The PDK used here is ASAP7 with modified .lib files: the timing, capacitance and power values were changed, while the .lef, .gds and wire RC files are unchanged. All results below are for the modified .lib, and differ from what the original PDK gives.

$ cat config.mk
export PLATFORM = asap7
export DESIGN_NAME = sddt_cmd_arbiter
export DESIGN_NICKNAME = d
export VERILOG_FILES = /design/src/rtl/sddt_pkg.sv /design/src/rtl/sddt_ref_timer.sv /design/src/rtl/sddt_cmd_arbiter.sv
export SDC_FILE = /design/constraint.sdc
export NUM_CORES = 1
export LEC_CHECK = 0
export BUFFER_PORTS_ARGS = -buffer_cell BUFx4_ASAP7_75t_R
export CORE_MARGIN = 1.5
export CORE_UTILIZATION = 40
export CORNER = TC
export DETAILED_ROUTE_END_ITERATION = 7
export PLACE_DENSITY = 0.66
export SYNTH_ARGS = -nofsm -noshare
export SYNTH_HDL_FRONTEND = slang
export SYNTH_SLANG_ARGS = --single-unit
export TC_NLDM_LIB_FILES = /design/modified/asap7sc7p5t_AO_RVT_TT_nldm_211120.lib /design/modified/asap7sc7p5t_INVBUF_RVT_TT_nldm_220122.lib /design/modified/asap7sc7p5t_OA_RVT_TT_nldm_211120.lib /design/modified/asap7sc7p5t_SIMPLE_RVT_TT_nldm_211120.lib /design/modified/asap7sc7p5t_SEQ_RVT_TT_nldm_220123.lib
export TNS_END_PERCENT = 50
$ cat constraint.sdc
# times in ps, capacitances in fF
create_clock -name c0_ddr4_clk -period 933 [get_ports c0_ddr4_clk]
set_input_delay 139.95 -clock c0_ddr4_clk [delete_from_list [all_inputs] [get_ports c0_ddr4_clk]]
set_output_delay 139.95 -clock c0_ddr4_clk [all_outputs]
set_load 2 [all_outputs]
$ cat src/rtl/sddt_pkg.sv
// Shared types and constants for the SDDT command path: command word layout,
// the all-bank refresh encoding and the arbiter state enum.
package sddt_pkg;

    localparam int unsigned SDDT_CMD_W    = 128;
    localparam int unsigned SDDT_OPC_W    = 4;
    localparam int unsigned SDDT_PEND_W   = 4;
    localparam int unsigned SDDT_ISSUED_W = 32;

    localparam logic [SDDT_OPC_W-1:0] SDDT_OPC_REF = 4'h3;

    // Command word: opcode in the top nibble, everything else opcode-specific.
    typedef struct packed {
        logic [SDDT_OPC_W-1:0]            opcode;
        logic [SDDT_CMD_W-SDDT_OPC_W-1:0] body;
    } sddt_cmd_t;

    localparam sddt_cmd_t SDDT_REF_CMD = '{opcode: SDDT_OPC_REF, body: '0};

    typedef enum logic {
        NORMAL = 1'b0,
        URGENT = 1'b1
    } arb_state_t;

endpackage

$ cat src/rtl/sddt_ref_timer.sv
// Periodic refresh timer and refresh-debt bookkeeping.
// Ports:
//   c0_ddr4_clk, c0_ddr4_rst : clock, synchronous active-high reset
//   ref_en                   : run the interval timer
//   ref_issue                : a refresh word is being loaded downstream this cycle
//   ref_pending              : outstanding refresh debt (saturates at MAX_POSTPONE)
//   ref_overflow             : sticky, a tick was lost because debt was saturated
module sddt_ref_timer
    import sddt_pkg::*;
#(
    parameter int unsigned TREFI_CYCLES = 1300,
    parameter int unsigned MAX_POSTPONE = 8
) (
    input  logic                   c0_ddr4_clk,
    input  logic                   c0_ddr4_rst,
    input  logic                   ref_en,
    input  logic                   ref_issue,
    output logic [SDDT_PEND_W-1:0] ref_pending,
    output logic                   ref_overflow
);

    localparam int unsigned TMR_W = (TREFI_CYCLES > 1) ? $clog2(TREFI_CYCLES) : 1;
    localparam logic [TMR_W-1:0]       TMR_LAST = TMR_W'(TREFI_CYCLES - 1);
    localparam logic [SDDT_PEND_W-1:0] PEND_MAX = SDDT_PEND_W'(MAX_POSTPONE);

    logic [TMR_W-1:0]       tmr_q, tmr_d;
    logic                   tick_c;
    logic [SDDT_PEND_W-1:0] pend_q, pend_d;
    logic                   ovf_q, ovf_d;

    // Interval timer: holds its phase while disabled.
    always_comb begin
        tmr_d  = tmr_q;
        tick_c = 1'b0;
        if (ref_en) begin
            if (tmr_q == TMR_LAST) begin
                tmr_d  = '0;
                tick_c = 1'b1;
            end else begin
                tmr_d = tmr_q + TMR_W'(1);
            end
        end
    end

    // Debt: a tick adds one, an issue removes one, both together cancel.
    always_comb begin
        pend_d = pend_q;
        ovf_d  = ovf_q;
        if (tick_c && !ref_issue) begin
            if (pend_q >= PEND_MAX) begin
                ovf_d = 1'b1;
            end else begin
                pend_d = pend_q + SDDT_PEND_W'(1);
            end
        end else if (ref_issue && !tick_c && (pend_q != '0)) begin
            pend_d = pend_q - SDDT_PEND_W'(1);
        end
    end

    always_ff @(posedge c0_ddr4_clk) begin
        if (c0_ddr4_rst) begin
            tmr_q  <= '0;
            pend_q <= '0;
            ovf_q  <= 1'b0;
        end else begin
            tmr_q  <= tmr_d;
            pend_q <= pend_d;
            ovf_q  <= ovf_d;
        end
    end

    assign ref_pending  = pend_q;
    assign ref_overflow = ovf_q;

endmodule

$ cat src/rtl/sddt_cmd_arbiter.sv
// Merges the host DDR4 command stream with periodic all-bank refreshes into a
// single registered output slot feeding sddt_core.
// Ports:
//   c0_ddr4_clk, c0_ddr4_rst : clock, synchronous active-high reset
//   ref_en                   : enable refresh timing and refresh issue
//   S_AXIS_HOST_*            : host command stream in (tready combinational)
//   M_AXIS_CMD_*             : command stream out to sddt_core (registered)
//   ref_pending              : current refresh debt
//   ref_issued               : refresh words handed off downstream (wraps)
//   ref_overflow             : sticky, a refresh interval was lost
module sddt_cmd_arbiter
    import sddt_pkg::*;
#(
    parameter int unsigned          CMD_WIDTH    = SDDT_CMD_W,
    parameter int unsigned          TREFI_CYCLES = 1300,
    parameter int unsigned          MAX_POSTPONE = 8,
    parameter logic [CMD_WIDTH-1:0] REF_CMD      = CMD_WIDTH'(SDDT_REF_CMD)
) (
    input  logic                     c0_ddr4_clk,
    input  logic                     c0_ddr4_rst,
    input  logic                     ref_en,
    input  logic [CMD_WIDTH-1:0]     S_AXIS_HOST_tdata,
    input  logic                     S_AXIS_HOST_tvalid,
    output logic                     S_AXIS_HOST_tready,
    output logic [CMD_WIDTH-1:0]     M_AXIS_CMD_tdata,
    output logic                     M_AXIS_CMD_tvalid,
    input  logic                     M_AXIS_CMD_tready,
    output logic [SDDT_PEND_W-1:0]   ref_pending,
    output logic [SDDT_ISSUED_W-1:0] ref_issued,
    output logic                     ref_overflow
);

    localparam logic [SDDT_PEND_W-1:0] PEND_MAX = SDDT_PEND_W'(MAX_POSTPONE);

    arb_state_t               state_c;
    logic                     load_ok_c;
    logic                     host_take_c;
    logic                     ref_issue_c;

    logic                     out_valid_q, out_valid_d;
    logic                     out_is_ref_q, out_is_ref_d;
    logic [CMD_WIDTH-1:0]     out_data_q, out_data_d;
    logic [SDDT_ISSUED_W-1:0] issued_q, issued_d;

    sddt_ref_timer #(
        .TREFI_CYCLES (TREFI_CYCLES),
        .MAX_POSTPONE (MAX_POSTPONE)
    ) u_ref_timer (
        .c0_ddr4_clk  (c0_ddr4_clk),
        .c0_ddr4_rst  (c0_ddr4_rst),
        .ref_en       (ref_en),
        .ref_issue    (ref_issue_c),
        .ref_pending  (ref_pending),
        .ref_overflow (ref_overflow)
    );

    // State is decoded from the registered debt so it never lags it by a cycle;
    // dropping ref_en returns to NORMAL immediately.
    always_comb begin
        state_c     = (ref_en && (ref_pending >= PEND_MAX)) ? URGENT : NORMAL;
        load_ok_c   = !out_valid_q || M_AXIS_CMD_tready;
        host_take_c = !c0_ddr4_rst && load_ok_c && (state_c == NORMAL) && S_AXIS_HOST_tvalid;
        ref_issue_c = !c0_ddr4_rst && load_ok_c && ref_en && (ref_pending != '0) && !host_take_c;
    end

    assign S_AXIS_HOST_tready = !c0_ddr4_rst && load_ok_c && (state_c == NORMAL);

    // Output slot next state and refresh hand-off counter.
    always_comb begin
        out_valid_d  = out_valid_q;
        out_is_ref_d = out_is_ref_q;
        out_data_d   = out_data_q;
        issued_d     = issued_q;
        if (load_ok_c) begin
            if (host_take_c) begin
                out_valid_d  = 1'b1;
                out_is_ref_d = 1'b0;
                out_data_d   = S_AXIS_HOST_tdata;
            end else if (ref_issue_c) begin
                out_valid_d  = 1'b1;
                out_is_ref_d = 1'b1;
                out_data_d   = REF_CMD;
            end else begin
                out_valid_d  = 1'b0;
                out_is_ref_d = 1'b0;
            end
        end
        // Tracked by flag, not data, so a host word equal to REF_CMD is not counted.
        if (out_valid_q && M_AXIS_CMD_tready && out_is_ref_q) begin
            issued_d = issued_q + SDDT_ISSUED_W'(1);
        end
    end

    always_ff @(posedge c0_ddr4_clk) begin
        if (c0_ddr4_rst) begin
            out_valid_q  <= 1'b0;
            out_is_ref_q <= 1'b0;
            out_data_q   <= '0;
            issued_q     <= '0;
        end else begin
            out_valid_q  <= out_valid_d;
            out_is_ref_q <= out_is_ref_d;
            out_data_q   <= out_data_d;
            issued_q     <= issued_d;
        end
    end

    assign M_AXIS_CMD_tvalid = out_valid_q;
    assign M_AXIS_CMD_tdata  = out_data_q;
    assign ref_issued        = issued_q;

endmodule

$ cat asap7_excerpts/config.mk
# From asap7/config.mk (excerpt)
# The design's config.mk overrides what is set with ?=.
export DONT_USE_CELLS          = *x1p*_ASAP7* *xp*_ASAP7*
export DONT_USE_CELLS          += SDF* ICG*
export MIN_ROUTING_LAYER       ?= M2
export MIN_CLK_ROUTING_LAYER   ?= M4
export MAX_ROUTING_LAYER       ?= M7
$ cat asap7_excerpts/tech.lef
# From asap7/lef/asap7_tech_1x_201209.lef (excerpt)
LAYER M2
  TYPE ROUTING ;
  DIRECTION HORIZONTAL ;
  WIDTH 0.018 ;
  PITCH 0.045 0.036 ;
END M2
LAYER M3
  TYPE ROUTING ;
  DIRECTION VERTICAL ;
  PITCH 0.036 ;
  WIDTH 0.018 ;
END M3
LAYER M4
  TYPE ROUTING ;
  DIRECTION HORIZONTAL ;
  PITCH 0.048 ;
  WIDTH 0.024 ;
END M4
LAYER M5
  TYPE ROUTING ;
  DIRECTION VERTICAL ;
  PITCH 0.048 ;
  WIDTH 0.024 ;
END M5
LAYER M6
  TYPE ROUTING ;
  DIRECTION HORIZONTAL ;
  PITCH 0.064 ;
  WIDTH 0.032 ;
END M6
LAYER M7
  TYPE ROUTING ;
  DIRECTION VERTICAL ;
  PITCH 0.064 ;
  WIDTH 0.032 ;
  TYPE ROUTING ;
  DIRECTION VERTICAL ;
END M7
# From asap7/lef/asap7sc7p5t_28_R_1x_220121a.lef (excerpt)
SITE asap7sc7p5t
  CLASS CORE ;
  SIZE 0.054 BY 0.270 ;
END asap7sc7p5t
$ cat asap7_excerpts/setRC.tcl
# From asap7/setRC.tcl (excerpt)
# kohm/um and fF/um, for estimates until the routed wires are extracted.
set_layer_rc -layer M2 -resistance 4.62311E-02 -capacitance 1.84542E-01
set_layer_rc -layer M3 -resistance 3.63251E-02 -capacitance 1.53955E-01
set_layer_rc -layer M4 -resistance 2.03083E-02 -capacitance 1.89434E-01
set_layer_rc -layer M5 -resistance 1.93005E-02 -capacitance 1.71593E-01
set_layer_rc -layer M6 -resistance 1.18619E-02 -capacitance 1.76146E-01
set_layer_rc -layer M7 -resistance 1.25311E-02 -capacitance 1.47030E-01
set_wire_rc -signal -resistance 3.23151E-02 -capacitance 1.73323E-01
set_wire_rc -clock -resistance 5.13971E-02 -capacitance 1.44549E-01
$ cat asap7_excerpts/modified/cells.lib
/* modified .lib: these are not the original PDK's values */
/* An excerpt, not the whole library; the values are the modified ones that the flow read. Cells:
   for some kinds of gate, the type with the most instances after synthesis (run 1). Some cells of
   the worst setup path after synthesis (run 1) are included. Delay tables are given for some arcs
   of that path, cut to the rows and columns near its slews and loads. Where several tables fit an
   arc's edges, the slowest sets its delay; tables that set no delay on this path are left out.
   Further tables are examples, with their first few index points only. All files have the units and
   conditions of the first. Other cells, attributes and tables are omitted. */
/* /design/modified/asap7sc7p5t_AO_RVT_TT_nldm_211120.lib (modified) */
library (asap7sc7p5t_AO_RVT_TT_nldm_211120) {
  delay_model : table_lookup;
  capacitive_load_unit (1,ff);
  leakage_power_unit : "1pW";
  time_unit : "1ps";
  voltage_unit : "1V";
  nom_voltage : 0.7;
  lu_table_template (delay_template_7x7_x1) {
    variable_1 : input_net_transition;
    variable_2 : total_output_net_capacitance;
  }
  cell (AO211x2_ASAP7_75t_R) {
    area : 0.23328;
    pin (Y) {
      direction : output;
      function : "(A1 * A2) + (B) + (C)";
      timing () {
        related_pin : "C";
        timing_sense : positive_unate;
        timing_type : combinational;
        when : "(A1 * !A2 * !B)";
        cell_fall (delay_template_7x7_x1) {
          index_1 ("20, 40");
          index_2 ("1.44, 2.88");
          values ( \
            "21.2047, 23.9349", \
            "25.2862, 28.064" \
          );
        }
      }
    }
    pin (A1) {
      direction : input;
      capacitance : 0.787047;
      rise_capacitance : 0.774061;
      fall_capacitance : 0.787047;
    }
    pin (A2) {
      direction : input;
      capacitance : 0.741579;
      rise_capacitance : 0.73497;
      fall_capacitance : 0.741579;
    }
    pin (B) {
      direction : input;
      capacitance : 0.713517;
      rise_capacitance : 0.701599;
      fall_capacitance : 0.713517;
    }
    pin (C) {
      direction : input;
      capacitance : 0.748086;
      rise_capacitance : 0.748086;
      fall_capacitance : 0.7465;
    }
  }
  cell (AOI21x1_ASAP7_75t_R) {
    area : 0.11664;
    leakage_power () {
      value : 72.3666;
    }
    pin (Y) {
      direction : output;
      function : "(!A1 * !B) + (!A2 * !B)";
    }
    pin (A1) {
      direction : input;
      capacitance : 0.967892;
      rise_capacitance : 0.955982;
      fall_capacitance : 0.967892;
    }
    pin (A2) {
      direction : input;
      capacitance : 0.838061;
      rise_capacitance : 0.838061;
      fall_capacitance : 0.837345;
    }
    pin (B) {
      direction : input;
      capacitance : 0.986902;
      rise_capacitance : 0.986902;
      fall_capacitance : 0.985188;
    }
  }
}
/* /design/modified/asap7sc7p5t_INVBUF_RVT_TT_nldm_220122.lib (modified) */
library (asap7sc7p5t_INVBUF_RVT_TT_nldm_211120) {
  lu_table_template (delay_template_7x7_x1) {
    variable_1 : input_net_transition;
    variable_2 : total_output_net_capacitance;
  }
  cell (BUFx2_ASAP7_75t_R) {
    area : 0.0729;
    leakage_power () {
      value : 47.7491;
    }
    pin (Y) {
      direction : output;
      function : "A";
      timing () {
        related_pin : "A";
        timing_sense : positive_unate;
        timing_type : combinational;
        cell_rise (delay_template_7x7_x1) {
          index_1 ("5, 10");
          index_2 ("1.44, 2.88");
          values ( \
            "13.8827, 16.6007", \
            "15.3399, 18.0009" \
          );
        }
      }
    }
    pin (A) {
      direction : input;
      capacitance : 0.443452;
      rise_capacitance : 0.443452;
      fall_capacitance : 0.443411;
    }
  }
  cell (INVx1_ASAP7_75t_R) {
    area : 0.04374;
    leakage_power () {
      value : 34.2764;
    }
    pin (Y) {
      direction : output;
      function : "!A";
      timing () {
        related_pin : "A";
        timing_sense : negative_unate;
        timing_type : combinational;
        cell_fall (delay_template_7x7_x1) {
          index_1 ("5, 10");
          index_2 ("2.88, 5.76, 11.52");
          values ( \
            "11.1164, 19.0601, 34.9712", \
            "12.6113, 20.5268, 36.3469" \
          );
        }
      }
    }
    pin (A) {
      direction : input;
      capacitance : 0.68812;
      rise_capacitance : 0.68812;
      fall_capacitance : 0.687808;
    }
  }
}
/* /design/modified/asap7sc7p5t_OA_RVT_TT_nldm_211120.lib (modified) */
library (asap7sc7p5t_OA_RVT_TT_nldm_211120) {
  lu_table_template (delay_template_7x7_x1) {
    variable_1 : input_net_transition;
    variable_2 : total_output_net_capacitance;
  }
  power_lut_template (power_template_7x7_x1) {
    variable_1 : input_transition_time;
    variable_2 : total_output_net_capacitance;
  }
  cell (OA211x2_ASAP7_75t_R) {
    area : 0.11664;
    pin (Y) {
      direction : output;
      function : "(A1 * B * C) + (A2 * B * C)";
      timing () {
        related_pin : "B";
        timing_sense : positive_unate;
        timing_type : combinational;
        when : "(A1 * A2 * C)";
        cell_fall (delay_template_7x7_x1) {
          index_1 ("5, 10");
          index_2 ("1.44, 2.88, 5.76");
          values ( \
            "27.3702, 30.4973, 35.5112", \
            "28.7316, 31.8849, 36.8693" \
          );
        }
      }
    }
    pin (A1) {
      direction : input;
      capacitance : 0.453926;
      rise_capacitance : 0.449304;
      fall_capacitance : 0.453926;
    }
    pin (A2) {
      direction : input;
      capacitance : 0.480724;
      rise_capacitance : 0.480485;
      fall_capacitance : 0.480724;
    }
    pin (B) {
      direction : input;
      capacitance : 0.366245;
      rise_capacitance : 0.366245;
      fall_capacitance : 0.360421;
    }
    pin (C) {
      direction : input;
      capacitance : 0.376142;
      rise_capacitance : 0.376142;
      fall_capacitance : 0.368146;
    }
  }
  cell (OA21x2_ASAP7_75t_R) {
    area : 0.10206;
    leakage_power () {
      value : 78.2417;
    }
    pin (Y) {
      direction : output;
      function : "(A1 * B) + (A2 * B)";
      internal_power () {
        related_pin : "B";
        when : "(!A1 * A2)";
        rise_power (power_template_7x7_x1) {
          index_1 ("5, 10");
          index_2 ("1.44, 2.88, 5.76");
          values ( \
            "0.113277, 0.118751, 0.124305", \
            "0.110862, 0.116171, 0.121867" \
          );
        }
      }
    }
    pin (A1) {
      direction : input;
      capacitance : 0.515856;
      rise_capacitance : 0.508845;
      fall_capacitance : 0.515856;
    }
    pin (A2) {
      direction : input;
      capacitance : 0.543949;
      rise_capacitance : 0.543049;
      fall_capacitance : 0.543949;
    }
    pin (B) {
      direction : input;
      capacitance : 0.532568;
      rise_capacitance : 0.532568;
      fall_capacitance : 0.525553;
    }
  }
}
/* /design/modified/asap7sc7p5t_SIMPLE_RVT_TT_nldm_211120.lib (modified) */
library (asap7sc7p5t_SIMPLE_RVT_TT_nldm_211120) {
  lu_table_template (delay_template_7x7_x1) {
    variable_1 : input_net_transition;
    variable_2 : total_output_net_capacitance;
  }
  power_lut_template (power_template_7x7_x1) {
    variable_1 : input_transition_time;
    variable_2 : total_output_net_capacitance;
  }
  cell (AND2x2_ASAP7_75t_R) {
    area : 0.08748;
    leakage_power () {
      value : 80.8844;
    }
    pin (Y) {
      direction : output;
      function : "(A * B)";
      internal_power () {
        related_pin : "B";
        rise_power (power_template_7x7_x1) {
          index_1 ("5, 10");
          index_2 ("1.44, 2.88");
          values ( \
            "0.119066, 0.124456", \
            "0.116766, 0.122097" \
          );
        }
      }
    }
    pin (A) {
      direction : input;
      capacitance : 0.463993;
      rise_capacitance : 0.463993;
      fall_capacitance : 0.451299;
    }
    pin (B) {
      direction : input;
      capacitance : 0.505269;
      rise_capacitance : 0.504984;
      fall_capacitance : 0.505269;
    }
  }
  cell (AND3x1_ASAP7_75t_R) {
    area : 0.08748;
    pin (Y) {
      direction : output;
      function : "(A * B * C)";
      timing () {
        related_pin : "C";
        timing_sense : positive_unate;
        timing_type : combinational;
        cell_fall (delay_template_7x7_x1) {
          index_1 ("20, 40");
          index_2 ("0.72, 1.44, 2.88");
          values ( \
            "18.8527, 21.3216, 25.8657", \
            "23.8994, 26.4728, 31.1329" \
          );
        }
      }
    }
    pin (A) {
      direction : input;
      capacitance : 0.566165;
      rise_capacitance : 0.565538;
      fall_capacitance : 0.566165;
    }
    pin (B) {
      direction : input;
      capacitance : 0.530894;
      rise_capacitance : 0.530894;
      fall_capacitance : 0.519457;
    }
    pin (C) {
      direction : input;
      capacitance : 0.530198;
      rise_capacitance : 0.530198;
      fall_capacitance : 0.517706;
    }
  }
  cell (FAx1_ASAP7_75t_R) {
    area : 0.20412;
    leakage_power () {
      value : 144.289;
    }
    pin (CON) {
      direction : output;
      function : "(!A * !B) + (!A * !CI) + (!B * !CI)";
      timing () {
        related_pin : "CI";
        timing_sense : negative_unate;
        timing_type : combinational;
        when : "(A * !B)";
        cell_fall (delay_template_7x7_x1) {
          index_1 ("20, 40, 80");
          index_2 ("1.44, 2.88, 5.76");
          values ( \
            "19.9512, 27.2535, 41.4875", \
            "25.5239, 32.8209, 47.2266", \
            "33.3236, 43.0461, 58.9803" \
          );
        }
      }
    }
    pin (SN) {
      direction : output;
      function : "(A * B * !CI) + (A * !B * CI) + (!A * B * CI) + (!A * !B * !CI)";
    }
    pin (A) {
      direction : input;
      capacitance : 1.42503;
      rise_capacitance : 1.42217;
      fall_capacitance : 1.42503;
    }
    pin (B) {
      direction : input;
      capacitance : 1.55743;
      rise_capacitance : 1.55677;
      fall_capacitance : 1.55743;
    }
    pin (CI) {
      direction : input;
      capacitance : 1.16568;
      rise_capacitance : 1.16399;
      fall_capacitance : 1.16568;
    }
  }
  cell (NAND2x1_ASAP7_75t_R) {
    area : 0.08748;
    leakage_power () {
      value : 44.7054;
    }
    pin (Y) {
      direction : output;
      function : "(!A) + (!B)";
      timing () {
        related_pin : "A";
        timing_sense : negative_unate;
        timing_type : combinational;
        cell_rise (delay_template_7x7_x1) {
          index_1 ("5, 10");
          index_2 ("0.72, 1.44");
          values ( \
            "14.4242, 18.5444", \
            "16.8086, 21.0641" \
          );
        }
      }
    }
    pin (A) {
      direction : input;
      capacitance : 0.980281;
      rise_capacitance : 0.980281;
      fall_capacitance : 0.944431;
    }
    pin (B) {
      direction : input;
      capacitance : 0.980428;
      rise_capacitance : 0.978955;
      fall_capacitance : 0.980428;
    }
  }
  cell (NOR2x1_ASAP7_75t_R) {
    area : 0.08748;
    leakage_power () {
      value : 32.8251;
    }
    pin (Y) {
      direction : output;
      function : "(!A * !B)";
      timing () {
        related_pin : "A";
        timing_sense : negative_unate;
        timing_type : combinational;
        cell_rise (delay_template_7x7_x1) {
          index_1 ("5, 10");
          index_2 ("0.72, 1.44");
          values ( \
            "8.73638, 11.3774", \
            "10.1517, 12.8136" \
          );
        }
      }
    }
    pin (A) {
      direction : input;
      capacitance : 0.75102;
      rise_capacitance : 0.722807;
      fall_capacitance : 0.75102;
    }
    pin (B) {
      direction : input;
      capacitance : 0.762885;
      rise_capacitance : 0.762885;
      fall_capacitance : 0.761033;
    }
  }
  cell (OR3x1_ASAP7_75t_R) {
    area : 0.08748;
    leakage_power () {
      value : 50.3811;
    }
    pin (Y) {
      direction : output;
      function : "(A) + (B) + (C)";
    }
    pin (A) {
      direction : input;
      capacitance : 0.573764;
      rise_capacitance : 0.573764;
      fall_capacitance : 0.57173;
    }
    pin (B) {
      direction : input;
      capacitance : 0.53647;
      rise_capacitance : 0.525491;
      fall_capacitance : 0.53647;
    }
    pin (C) {
      direction : input;
      capacitance : 0.536748;
      rise_capacitance : 0.524744;
      fall_capacitance : 0.536748;
    }
  }
  cell (OR5x1_ASAP7_75t_R) {
    area : 0.11664;
    pin (Y) {
      direction : output;
      function : "(A) + (B) + (C) + (D) + (E)";
      timing () {
        related_pin : "A";
        timing_sense : positive_unate;
        timing_type : combinational;
        cell_fall (delay_template_7x7_x1) {
          index_1 ("10, 20, 40");
          index_2 ("0.72, 1.44");
          values ( \
            "46.994, 52.6649", \
            "49.5828, 55.2618", \
            "56.3306, 61.7971" \
          );
        }
      }
    }
    pin (A) {
      direction : input;
      capacitance : 0.501161;
      rise_capacitance : 0.501161;
      fall_capacitance : 0.499838;
    }
    pin (B) {
      direction : input;
      capacitance : 0.455577;
      rise_capacitance : 0.444411;
      fall_capacitance : 0.455577;
    }
    pin (C) {
      direction : input;
      capacitance : 0.453966;
      rise_capacitance : 0.44248;
      fall_capacitance : 0.453966;
    }
    pin (D) {
      direction : input;
      capacitance : 0.454577;
      rise_capacitance : 0.44333;
      fall_capacitance : 0.454577;
    }
    pin (E) {
      direction : input;
      capacitance : 0.490766;
      rise_capacitance : 0.478704;
      fall_capacitance : 0.490766;
    }
  }
  cell (XNOR2x2_ASAP7_75t_R) {
    area : 0.16038;
    leakage_power () {
      value : 106.442;
    }
    pin (Y) {
      direction : output;
      function : "(A * B) + (!A * !B)";
      timing () {
        related_pin : "A";
        timing_sense : positive_unate;
        timing_type : combinational;
        when : "B";
        cell_rise (delay_template_7x7_x1) {
          index_1 ("5, 10, 20");
          index_2 ("1.44, 2.88, 5.76");
          values ( \
            "31.7286, 37.0833, 46.2789", \
            "33.4015, 38.7555, 47.953", \
            "36.6589, 41.9951, 51.1583" \
          );
        }
      }
    }
    pin (A) {
      direction : input;
      capacitance : 0.972655;
      rise_capacitance : 0.968393;
      fall_capacitance : 0.972655;
    }
    pin (B) {
      direction : input;
      capacitance : 0.940348;
      rise_capacitance : 0.940348;
      fall_capacitance : 0.83577;
    }
  }
}
/* /design/modified/asap7sc7p5t_SEQ_RVT_TT_nldm_220123.lib (modified) */
library (asap7sc7p5t_SEQ_RVT_TT_nldm_220123) {
  lu_table_template (delay_template_7x7) {
    variable_1 : input_net_transition;
    variable_2 : total_output_net_capacitance;
  }
  power_lut_template (passive_power_template_7x1) {
    variable_1 : input_transition_time;
  }
  cell (DFFHQNx1_ASAP7_75t_R) {
    area : 0.2916;
    leakage_power () {
      value : 82.7053;
    }
    pin (QN) {
      direction : output;
      function : "IQN";
      timing () {
        related_pin : "CLK";
        timing_sense : non_unate;
        timing_type : rising_edge;
        cell_rise (delay_template_7x7) {
          index_1 ("5, 10");
          index_2 ("0.72, 1.44");
          values ( \
            "41.2593, 45.5475", \
            "42.7779, 47.0709" \
          );
        }
      }
    }
    pin (CLK) {
      direction : input;
      capacitance : 0.526957;
      rise_capacitance : 0.526658;
      fall_capacitance : 0.526957;
      internal_power () {
        when : "(!D * !QN)";
        fall_power (passive_power_template_7x1) {
          index_1 ("5, 10");
          values ( \
            "0.430378, 0.427804" \
          );
        }
      }
    }
    pin (D) {
      direction : input;
      capacitance : 0.620292;
      rise_capacitance : 0.620292;
      fall_capacitance : 0.616834;
    }
    ff (IQN,IQNN) {
      clocked_on : "CLK";
      next_state : "!D";
    }
  }
}
# results with the modified .lib
# Use of the excerpt's cells after synthesis (run 1)
[synth_cells_by_type]
columns = ["cell_type", "count", "area_um2"]
rows = [
  ["INVx1", 184, 8.048],
  ["DFFHQNx1", 178, 51.905],
  ["AND2x2", 148, 12.947],
  ["NOR2x1", 134, 11.722],
  ["OA21x2", 132, 13.472],
  ["BUFx2", 56, 4.082],
  ["OR3x1", 27, 2.362],
  ["AND3x1", 21, 1.837],
  ["XNOR2x2", 13, 2.085],
  ["NAND2x1", 11, 0.962],
  ["OR5x1", 10, 1.166],
  ["AOI21x1", 7, 0.816],
  ["OA211x2", 4, 0.467],
  ["AO211x2", 1, 0.233],
  ["FAx1", 1, 0.204],
  ["other types (14)", 64, 7.567],
  ["total", 991, 119.877],
]

# Slew, load and delay along the worst setup path after synthesis (run 1)
# OpenSTA, ideal clock, no wires.
[synth_path_start]
path_type = "input port to flip-flop"
port_arrival_ps = 140.0
[synth_path_arcs]
columns = ["cell_type", "arc", "edge_in_out", "input_transition_ps", "fanout", "output_load_fF", "arc_delay_ps", "t_out_ps"]
rows = [
  ["INVx1", "A -> Y", "rise -> fall", 0.0, 10, 5.96, 18.2, 158.1],
  ["OR5x1", "A -> Y", "fall -> fall", 35.2, 2, 1.29, 59.1, 217.2],
  ["AO211x2", "C -> Y", "fall -> fall", 25.7, 3, 1.58, 22.6, 239.8],
  ["INVx1", "A -> Y", "fall -> rise", 9.0, 7, 4.34, 19.4, 259.2],
  ["FAx1", "CI -> CON", "rise -> fall", 34.2, 3, 1.77, 25.6, 284.7],
  ["AND3x1", "C -> Y", "fall -> fall", 33.7, 1, 0.36, 21.0, 305.8],
  ["OA211x2", "B -> Y", "fall -> fall", 6.2, 1, 0.46, 25.6, 331.4],
  ["OR5x1", "B -> Y", "fall -> fall", 9.5, 1, 0.62, 50.7, 382.1],
]
[synth_capture]
arrival_time_ps = 382.1
required_time_ps = 925.5
setup_slack_ps = 543.4

# results with the modified .lib
==> impl_results.md, run 1 <==
- CP max stage delay: 73 ps
- Die height: 20.3 um
- Yosys top cell area share: 0.433
- Initial core utilization: 0.408
- P_int: 280 uW
- Leading post-synthesis cells by cell area: DFFHQNx1 43%, OA21x2 11%, AND2x2 11%
- Net count after synthesis: 1125
- Setup violators final: 0
- Most common cell in the netlist: INVx1
- Leading area contributor after synthesis: DFFHQNx1
- Global-route wire length before repair: 4420 um
- N_diodes: 0
- Post-detail-place hpwl: 2170 um
- Post-Syn Area: 120 sq um
- Max Clock Skew: 5.01 ps
- Global Route Usage Sum: 0.0848
- Port Buffers: 299
- RSZ-0062 raised after global routing: false
- Crit path DAT: 525 ps
- Fin. Hold Viols: 0
- DIE AREA: 413 sq um
- Max Clk Rate: 2130 MHz
- Critical Path Most Common Cell: OA21x2
- # H-tree levels: 4
- Period utilization: 0.503
- #FFs+latches synth: 178
- Max VDD drop: 1210 uV
- Hold/Removal Path Class: reg2reg
- Final wirelength: 2930 um
- Crit start category: input port
- Final setup TNS: 0 ps
- Boundary Pins: 300
- Synthesis-to-layout area growth: 29.6%
- Pin count of the biggest net entering global routing: 97
- Ys Warns: 1
- Seq. cell area: 51.9 sq um
- Clock slew at reported path FFs: 16 ps
- Mean Syn Cell Area: 0.121 sq um
- Lkg Pwr: 70.2 nW
- M3 WL post-DR: 1170 um
- Fin crit period: 469 ps
- Combinational Power Share: 0.148
- Final #Nets: 1388
- Slowest CP cell: OA21x2
- CP Cell Sequence: BUFx4, INVx3, AND2x2, OA21x2, BUFx6f, NOR2x1, OA21x2
- Share of the yosys chip area belonging to registers: 0.433
- GR Layer Usage M3: 0.141
- PD cells: 2620 nW/um^2
- CTS sink count: 178
- Area of the multi-input gates: 55.7 sq um
- Critical path capture point type: register
- Share of cells above drive strength 1: 0.507
- Sw Share: 0.311
- DRC errors left: 0
- Core area: 294 sq um
- Routability cong.: 0.566
- Placed Area: 150 sq um
- Post-CTS Hold Buffers: 0
- Final core utilization: 0.529
- CTS-repair resized insts: 0
- Most Used Layer, Global Route: M2
- Grt M4 use: 0.0463
- Clock Latency Late Sink: 65 ps
- Clk root buf: BUFx4
- WL M4: 342 um
- Total gr overflow: 0
- Router iterations before antenna repair: 2
- Die width: 20.3 um
- Initial DRC count: 145
- Reg power frac: 0.456
- WL/cell: 2.10 um
- Maxcap violations: 0
- Worst-Margin Slew: 273 ps
- Clk pwr share: 0.396
- Status: finished, final reports clean
- CTS Buf Count: 17
- Max clock buf depth: 2
- M2 GRT Util: 0.196
- Slew HR: 0.147
- Vias per cell: 6.22
- Finished Cell Area: 155 sq um
- Vias in the first global route: 7986
- Max-slew violations: 0
- Worst Path Max Fanout: 80
- M2 wire length: 1210 um
- Critical path type: in2reg
- Post-synth top cells: 184 x INVx1, 178 x DFFHQNx1, 148 x AND2x2, 134 x NOR2x1, 132 x OA21x2
- Ys async rst share: 0
- Post-Syn Instances: 991
- Post-CTS setup buffer count: 0
- Total number of vias: 8662
- Netlist cell types: 29
- Sw power: 127 uW
- Post-route ant nets: 0
- Prevailing post-synth register cell: DFFHQNx1
- CTS tree: built
- Filler cell count: 1572
- CP required: 989 ps
- Cell Rows: 63
==> placed cells by master (no fill, tap or decap), types with 2 or more instances in the layout <==
cell	Yosys	final
AND2x2	148	148
AND3x1	21	21
AND4x1	5	5
AND5x1	3	3
AO21x1	3	3
AOI211x1	2	2
AOI21x1	7	7
AOI221x1	2	2
BUFx10	0	19
BUFx3	2	2
BUFx4	0	300
DFFHQNx1	178	178
INVx1	184	183
INVx2	0	3
INVx3	0	3
INVx5	0	3
NAND2x1	11	11
NOR2x1	134	134
NOR3x1	3	3
OA211x2	4	4
OA21x2	132	132
OAI21x1	12	12
OR2x2	7	7
OR3x1	27	27
OR4x1	17	17
OR5x1	10	10
XNOR2x1	4	4
XNOR2x2	13	13
XOR2x2	2	2
==> worst max-delay path, delay by kind of cell <==
family / cells / cell delay, ps
simple gates: 2 / 64
compound gates: 2 / 96
buf+inv: 3 / 137
==> worst paths after layout <==
path                              start               endpoint  slack, ps  cells past startpoint
hold / removal    M_AXIS_CMD_tdata[125]  M_AXIS_CMD_tdata[125]         52                      1
setup reg to reg          ref_issued[2]         ref_issued[31]        517                      5
setup / recovery            c0_ddr4_rst  M_AXIS_CMD_tdata[114]        464                      7
hold reg to reg   M_AXIS_CMD_tdata[125]  M_AXIS_CMD_tdata[125]         52                      1
==> area by class of cell <==
cell class | count | share of cell area
Multi-Input combinational cell | 571 | 0.358
Sequential cell | 178 | 0.334
Tap cell | 126 | 0.0236
Clock inverter | 11 | 0.00741
Inverter | 184 | 0.0520
Timing Repair Buffer | 302 | 0.198
Clock buffer | 21 | 0.0264
==> stage by stage <==
stage               hold WS [ps]  total power [mW]  cells  setup WS (ps)
floorplan                   48.6             0.225    991            543
global placement            51.5             0.251   1361            396
detailed placement          50.5             0.251   1361            400
CTS                         51.6             0.412   1393            471
global route                52.4             0.421   1393            458
finish                      51.7             0.407   1393            464
==> cells by family (layout without fill, tap and decap cells) <==
logic type / after synthesis / in the layout / synth area share
fa+ha+maj: 1 / 1 / 0.00170
simple gates: 387 / 387 / 0.290
xor+xnor: 19 / 19 / 0.0259
flops: 178 / 178 / 0.433
compound gates: 164 / 164 / 0.146
buf+inv: 242 / 518 / 0.103
==> state kept, by name, indices dropped and copies added (netlist names) <==
signal / count
M_AXIS_CMD_tdata: 128
M_AXIS_CMD_tvalid: 1
out_is_ref_q: 1
ref_issued: 32
u_ref_timer.ref_overflow: 1
u_ref_timer.ref_pending: 4
u_ref_timer.tmr_q: 11
==> power groups by stage <==
stage               sequential [mW]  clock, mW  combinational [mW]
CTS                           0.186      0.165              0.0612
global route                  0.186      0.172              0.0639
detailed placement            0.190          0              0.0609
floorplan                     0.190          0              0.0354
finish                        0.185      0.161              0.0603
global placement              0.190          0              0.0608
==> layer usage <==
metal,part of all wire,up-vias
M1,-,3573
M6,0,0
M2,0.41,4396
M4,0.12,191
M5,0.074,0
M3,0.40,502
M7,0,-
Power figures use the tool's default switching activity.
==> run 2, diff against run 1 <==
--- a/config.mk
+++ b/config.mk
@@ -5,6 +5,7 @@
 export SDC_FILE = /design/constraint.sdc
 export NUM_CORES = 1
 export LEC_CHECK = 0
+export ABC_AREA = 1
 export BUFFER_PORTS_ARGS = -buffer_cell BUFx4_ASAP7_75t_R
 export CORE_MARGIN = 1.5
 export CORE_UTILIZATION = 40
==> constraint.sdc (replaced) <==
# times in ps, capacitances in fF
create_clock -name c0_ddr4_clk -period 450 [get_ports c0_ddr4_clk]
set_input_delay 67.5 -clock c0_ddr4_clk [delete_from_list [all_inputs] [get_ports c0_ddr4_clk]]
set_output_delay 67.5 -clock c0_ddr4_clk [all_outputs]
set_load 2 [all_outputs]
# results with the modified .lib
==> run 2 against run 1 <==
  * Power rose by 110%
  * Critical path depth rose by 1
  * Synthesized area down 4.8%
  * Critical endpoint is now M_AXIS_CMD_tdata[118]
==> impl_results.md, run 2 <==
- Ys async rst share: 0 (unchanged)
- CTS sink count: 178 (unchanged)
- Critical path type: reg2reg (was in2reg)
- Yosys top cell area share: 0.455 (was 0.433)
- Router iterations before antenna repair: 4 (was 2)
- Share of the yosys chip area belonging to registers: 0.455 (was 0.433)
- Crit start category: register (was input port)
- CTS Buf Count: 17 (unchanged)
- Boundary Pins: 300 (unchanged)
- RSZ-0062 raised after global routing: false (unchanged)
- Post-synth top cells: 209 x INVx1, 178 x DFFHQNx1, 143 x AND2x2, 126 x AO32x1, 68 x BUFx2 (was 184 x INVx1, 178 x DFFHQNx1, 148 x AND2x2, 134 x NOR2x1, 132 x OA21x2)
- Commonest cells after routing, fill and taps aside: 300 x BUFx4, 208 x INVx1, 178 x DFFHQNx1 (was 300 x BUFx4, 183 x INVx1, 178 x DFFHQNx1)
- Final setup TNS: 0 ps (unchanged)
- N_diodes: 0 (unchanged)
- Critical path capture point type: register (unchanged)
- Die width: 19.9 um (was 20.3 um)
- Seq. cell area: 51.9 sq um (unchanged)
- Fin. Hold Viols: 0 (unchanged)
- Post-route ant nets: 0 (unchanged)
- Pre-CTS WS: 127 ps (was 400 ps)
- Crit path DAT: 340 ps (was 525 ps)
- Area of the multi-input gates: 47.5 sq um (was 55.7 sq um)
- Synthesis-to-layout area growth: 30.5% (was 29.6%)
- Clock Latency Late Sink: 65 ps (about the same)
- Clk root buf: BUFx4 (unchanged)
- Leading area contributor after synthesis: DFFHQNx1 (unchanged)
- Worst-Margin Slew: 255 ps (was 273 ps)
- Most common cell in the netlist: INVx1 (unchanged)
- Most common cell after layout, fill and taps aside: BUFx4 (unchanged)
- Total Power: 834 uW (was 407 uW)
- CP required: 501 ps (was 989 ps)
- Post-detail-place hpwl: 2070 um (was 2170 um)
- Post-CTS setup buffer count: 0 (unchanged)
- Post-CTS Hold Buffers: 0 (unchanged)
- Vias in the first global route: 8054 (was 7986)
- Net count after synthesis: 1063 (was 1125)
- Max Clock Skew: 5.65 ps (was 5.01 ps)
- Final Instance Count excl. Fillers: 1318 (was 1393)
- Filler cell count: 1459 (was 1572)
- Status: finished, final reports clean (unchanged)
- CTS-repair resized insts: 0 (unchanged)
- Period utilization: 0.642
- Fin crit period: 289 ps
- Total gr overflow: 0 (unchanged)
- Max VDD drop: 2100 uV (was 1210 uV)
- Share of cells above drive strength 1: 0.448 (was 0.507)
- # H-tree levels: 4 (unchanged)
- Max Clk Rate: 3460 MHz
- Global-route wire length before repair: 4320 um (was 4420 um)
- Hold WS: 33.1 ps (was 51.7 ps)
- Max-slew violations: 0 (unchanged)
- CTS tree: built (unchanged)
- Post-route setup slack: 161 ps (was 464 ps)
- Post-Syn Area: 114 sq um (was 120 sq um)
- Max reg flops: 128 (unchanged)
- Cell Rows: 62 (was 63)
- Ys Warns: 1 (unchanged)
- Hold/Removal Path Class: in2reg (was reg2reg)
- Vias per cell: 6.69 (was 6.22)
- Setup violators final: 0 (unchanged)
- Prevailing post-synth register cell: DFFHQNx1 (unchanged)
- Post-Syn Instances: 929 (was 991)
- Leading post-synthesis cells by cell area: DFFHQNx1 45%, AO32x1 13%, AND2x2 11% (was DFFHQNx1 43%, OA21x2 11%, AND2x2 11%)
- Maxcap violations: 0 (unchanged)
- Core area: 282 sq um (was 294 sq um)
- Final wirelength: 2870 um (was 2930 um)
- PD cells: 5600 nW/um^2 (was 2620 nW/um^2)
- Die height: 19.9 um (was 20.3 um)
- DRC errors left: 0 (unchanged)
- Pin count of the biggest net entering global routing: 156 (was 97)
- WL/cell: 2.18 um (was 2.10 um)
- Routability cong.: 0.571 (was 0.566)
- Total number of vias: 8816 (was 8662)
- M3 WL post-DR: 1210 um (was 1170 um)
- Mean Syn Cell Area: 0.123 sq um (was 0.121 sq um)
- DIE AREA: 396 sq um (was 413 sq um)
- Port Buffers: 299 (unchanged)
- Global Route Usage Sum: 0.0863 (was 0.0848)
- Netlist cell types: 32 (was 29)
- M2 wire length: 1110 um (was 1210 um)
- Worst Path Max Fanout: 36 (was 80)
- Clock slew at reported path FFs: 17 ps (was 16 ps)
- WL M4: 316 um (was 342 um)
- Lkg Pwr: 66.4 nW (was 70.2 nW)
- Slew HR: 0.202 (was 0.147)
- Max clock buf depth: 2 (unchanged)
- Final #Nets: 1317 (was 1388)
- Initial core utilization: 0.405 (was 0.408)
- Cells after DPL: 1288 (was 1361)
- #FFs+latches synth: 178 (unchanged)
- Initial DRC count: 328 (was 145)
-- run 2: cell types whose count changed after synthesis, sizes merged, moves of 12 or more --
cell   delta
AND3     +16
AO21     +20
AO32    +126
BUF      +12
INV      +32
NOR2     -83
OA21    -110
OR3      -25
OR4      -18
XNOR2    -17
-- run 2: where the power goes --
part	internal, mW	switching [mW]	leakage (nW)
clock	0.140	0.192	2.85
combinational	0.0622	0.0628	49.4
sequential	0.371	0.00561	14.2
total	0.574	0.260	66.4
-- run 2: layout make-up --
cell class	count	area share
multi-input cells	465	0.319
clock inverters	10	0.00783
inverters	216	0.0644
clock buffers	20	0.0267
repair buffers	305	0.210
flip-flops and latches	178	0.348
well taps	124	0.0243
-- run 2: cells by family (layout without fill, tap and decap cells) --
family,after synthesis,count (layout),share of synthesized area
AO/OA/AOI/OAI,209,209,0.205
adder cells (fa/ha/maj),1,1,0.00179
flip-flops,178,178,0.455
buffers and inverters,286,551,0.129
AND/OR/NAND/NOR,255,255,0.209
-- run 2: worst paths after layout --
check / end / depth (start not counted) / slack (ps) / startpoint
setup reg to reg: M_AXIS_CMD_tdata[118] / 8 / 161 / u_ref_timer.ref_pending[0]
setup / recovery: M_AXIS_CMD_tdata[118] / 8 / 161 / u_ref_timer.ref_pending[0]
hold / removal: ref_issued[31] / 2 / 33 / c0_ddr4_rst
hold reg to reg: ref_issued[20] / 1 / 51 / ref_issued[20]
-- run 2: worst max-delay path, cell delays in order, from the launching register on --
cell and delay (ps):
DFFHQNx1 59, AND3x1 29, INVx1 12, OAI21x1 18, INVx1 13, NOR2x2 40
BUFx3 43, AO32x1 24, AND2x2 18
-- run 2: stage by stage --
stage | utilization | instance area, sq um
floorplan | - | 114
global placement | 0.510 | 144
detailed placement | 0.510 | 144
CTS | 0.528 | 149
global route | 0.528 | 149
finish | 0.528 | 149
-- run 2: per-layer routing --
metal  track usage  vias up  share of wire
M1               -     3556              -
M3           0.150      557           0.42
M6               0        0              0
M7               0        -              0
M5          0.0423        4          0.083
M2           0.195     4502           0.39
M4          0.0412      197           0.11
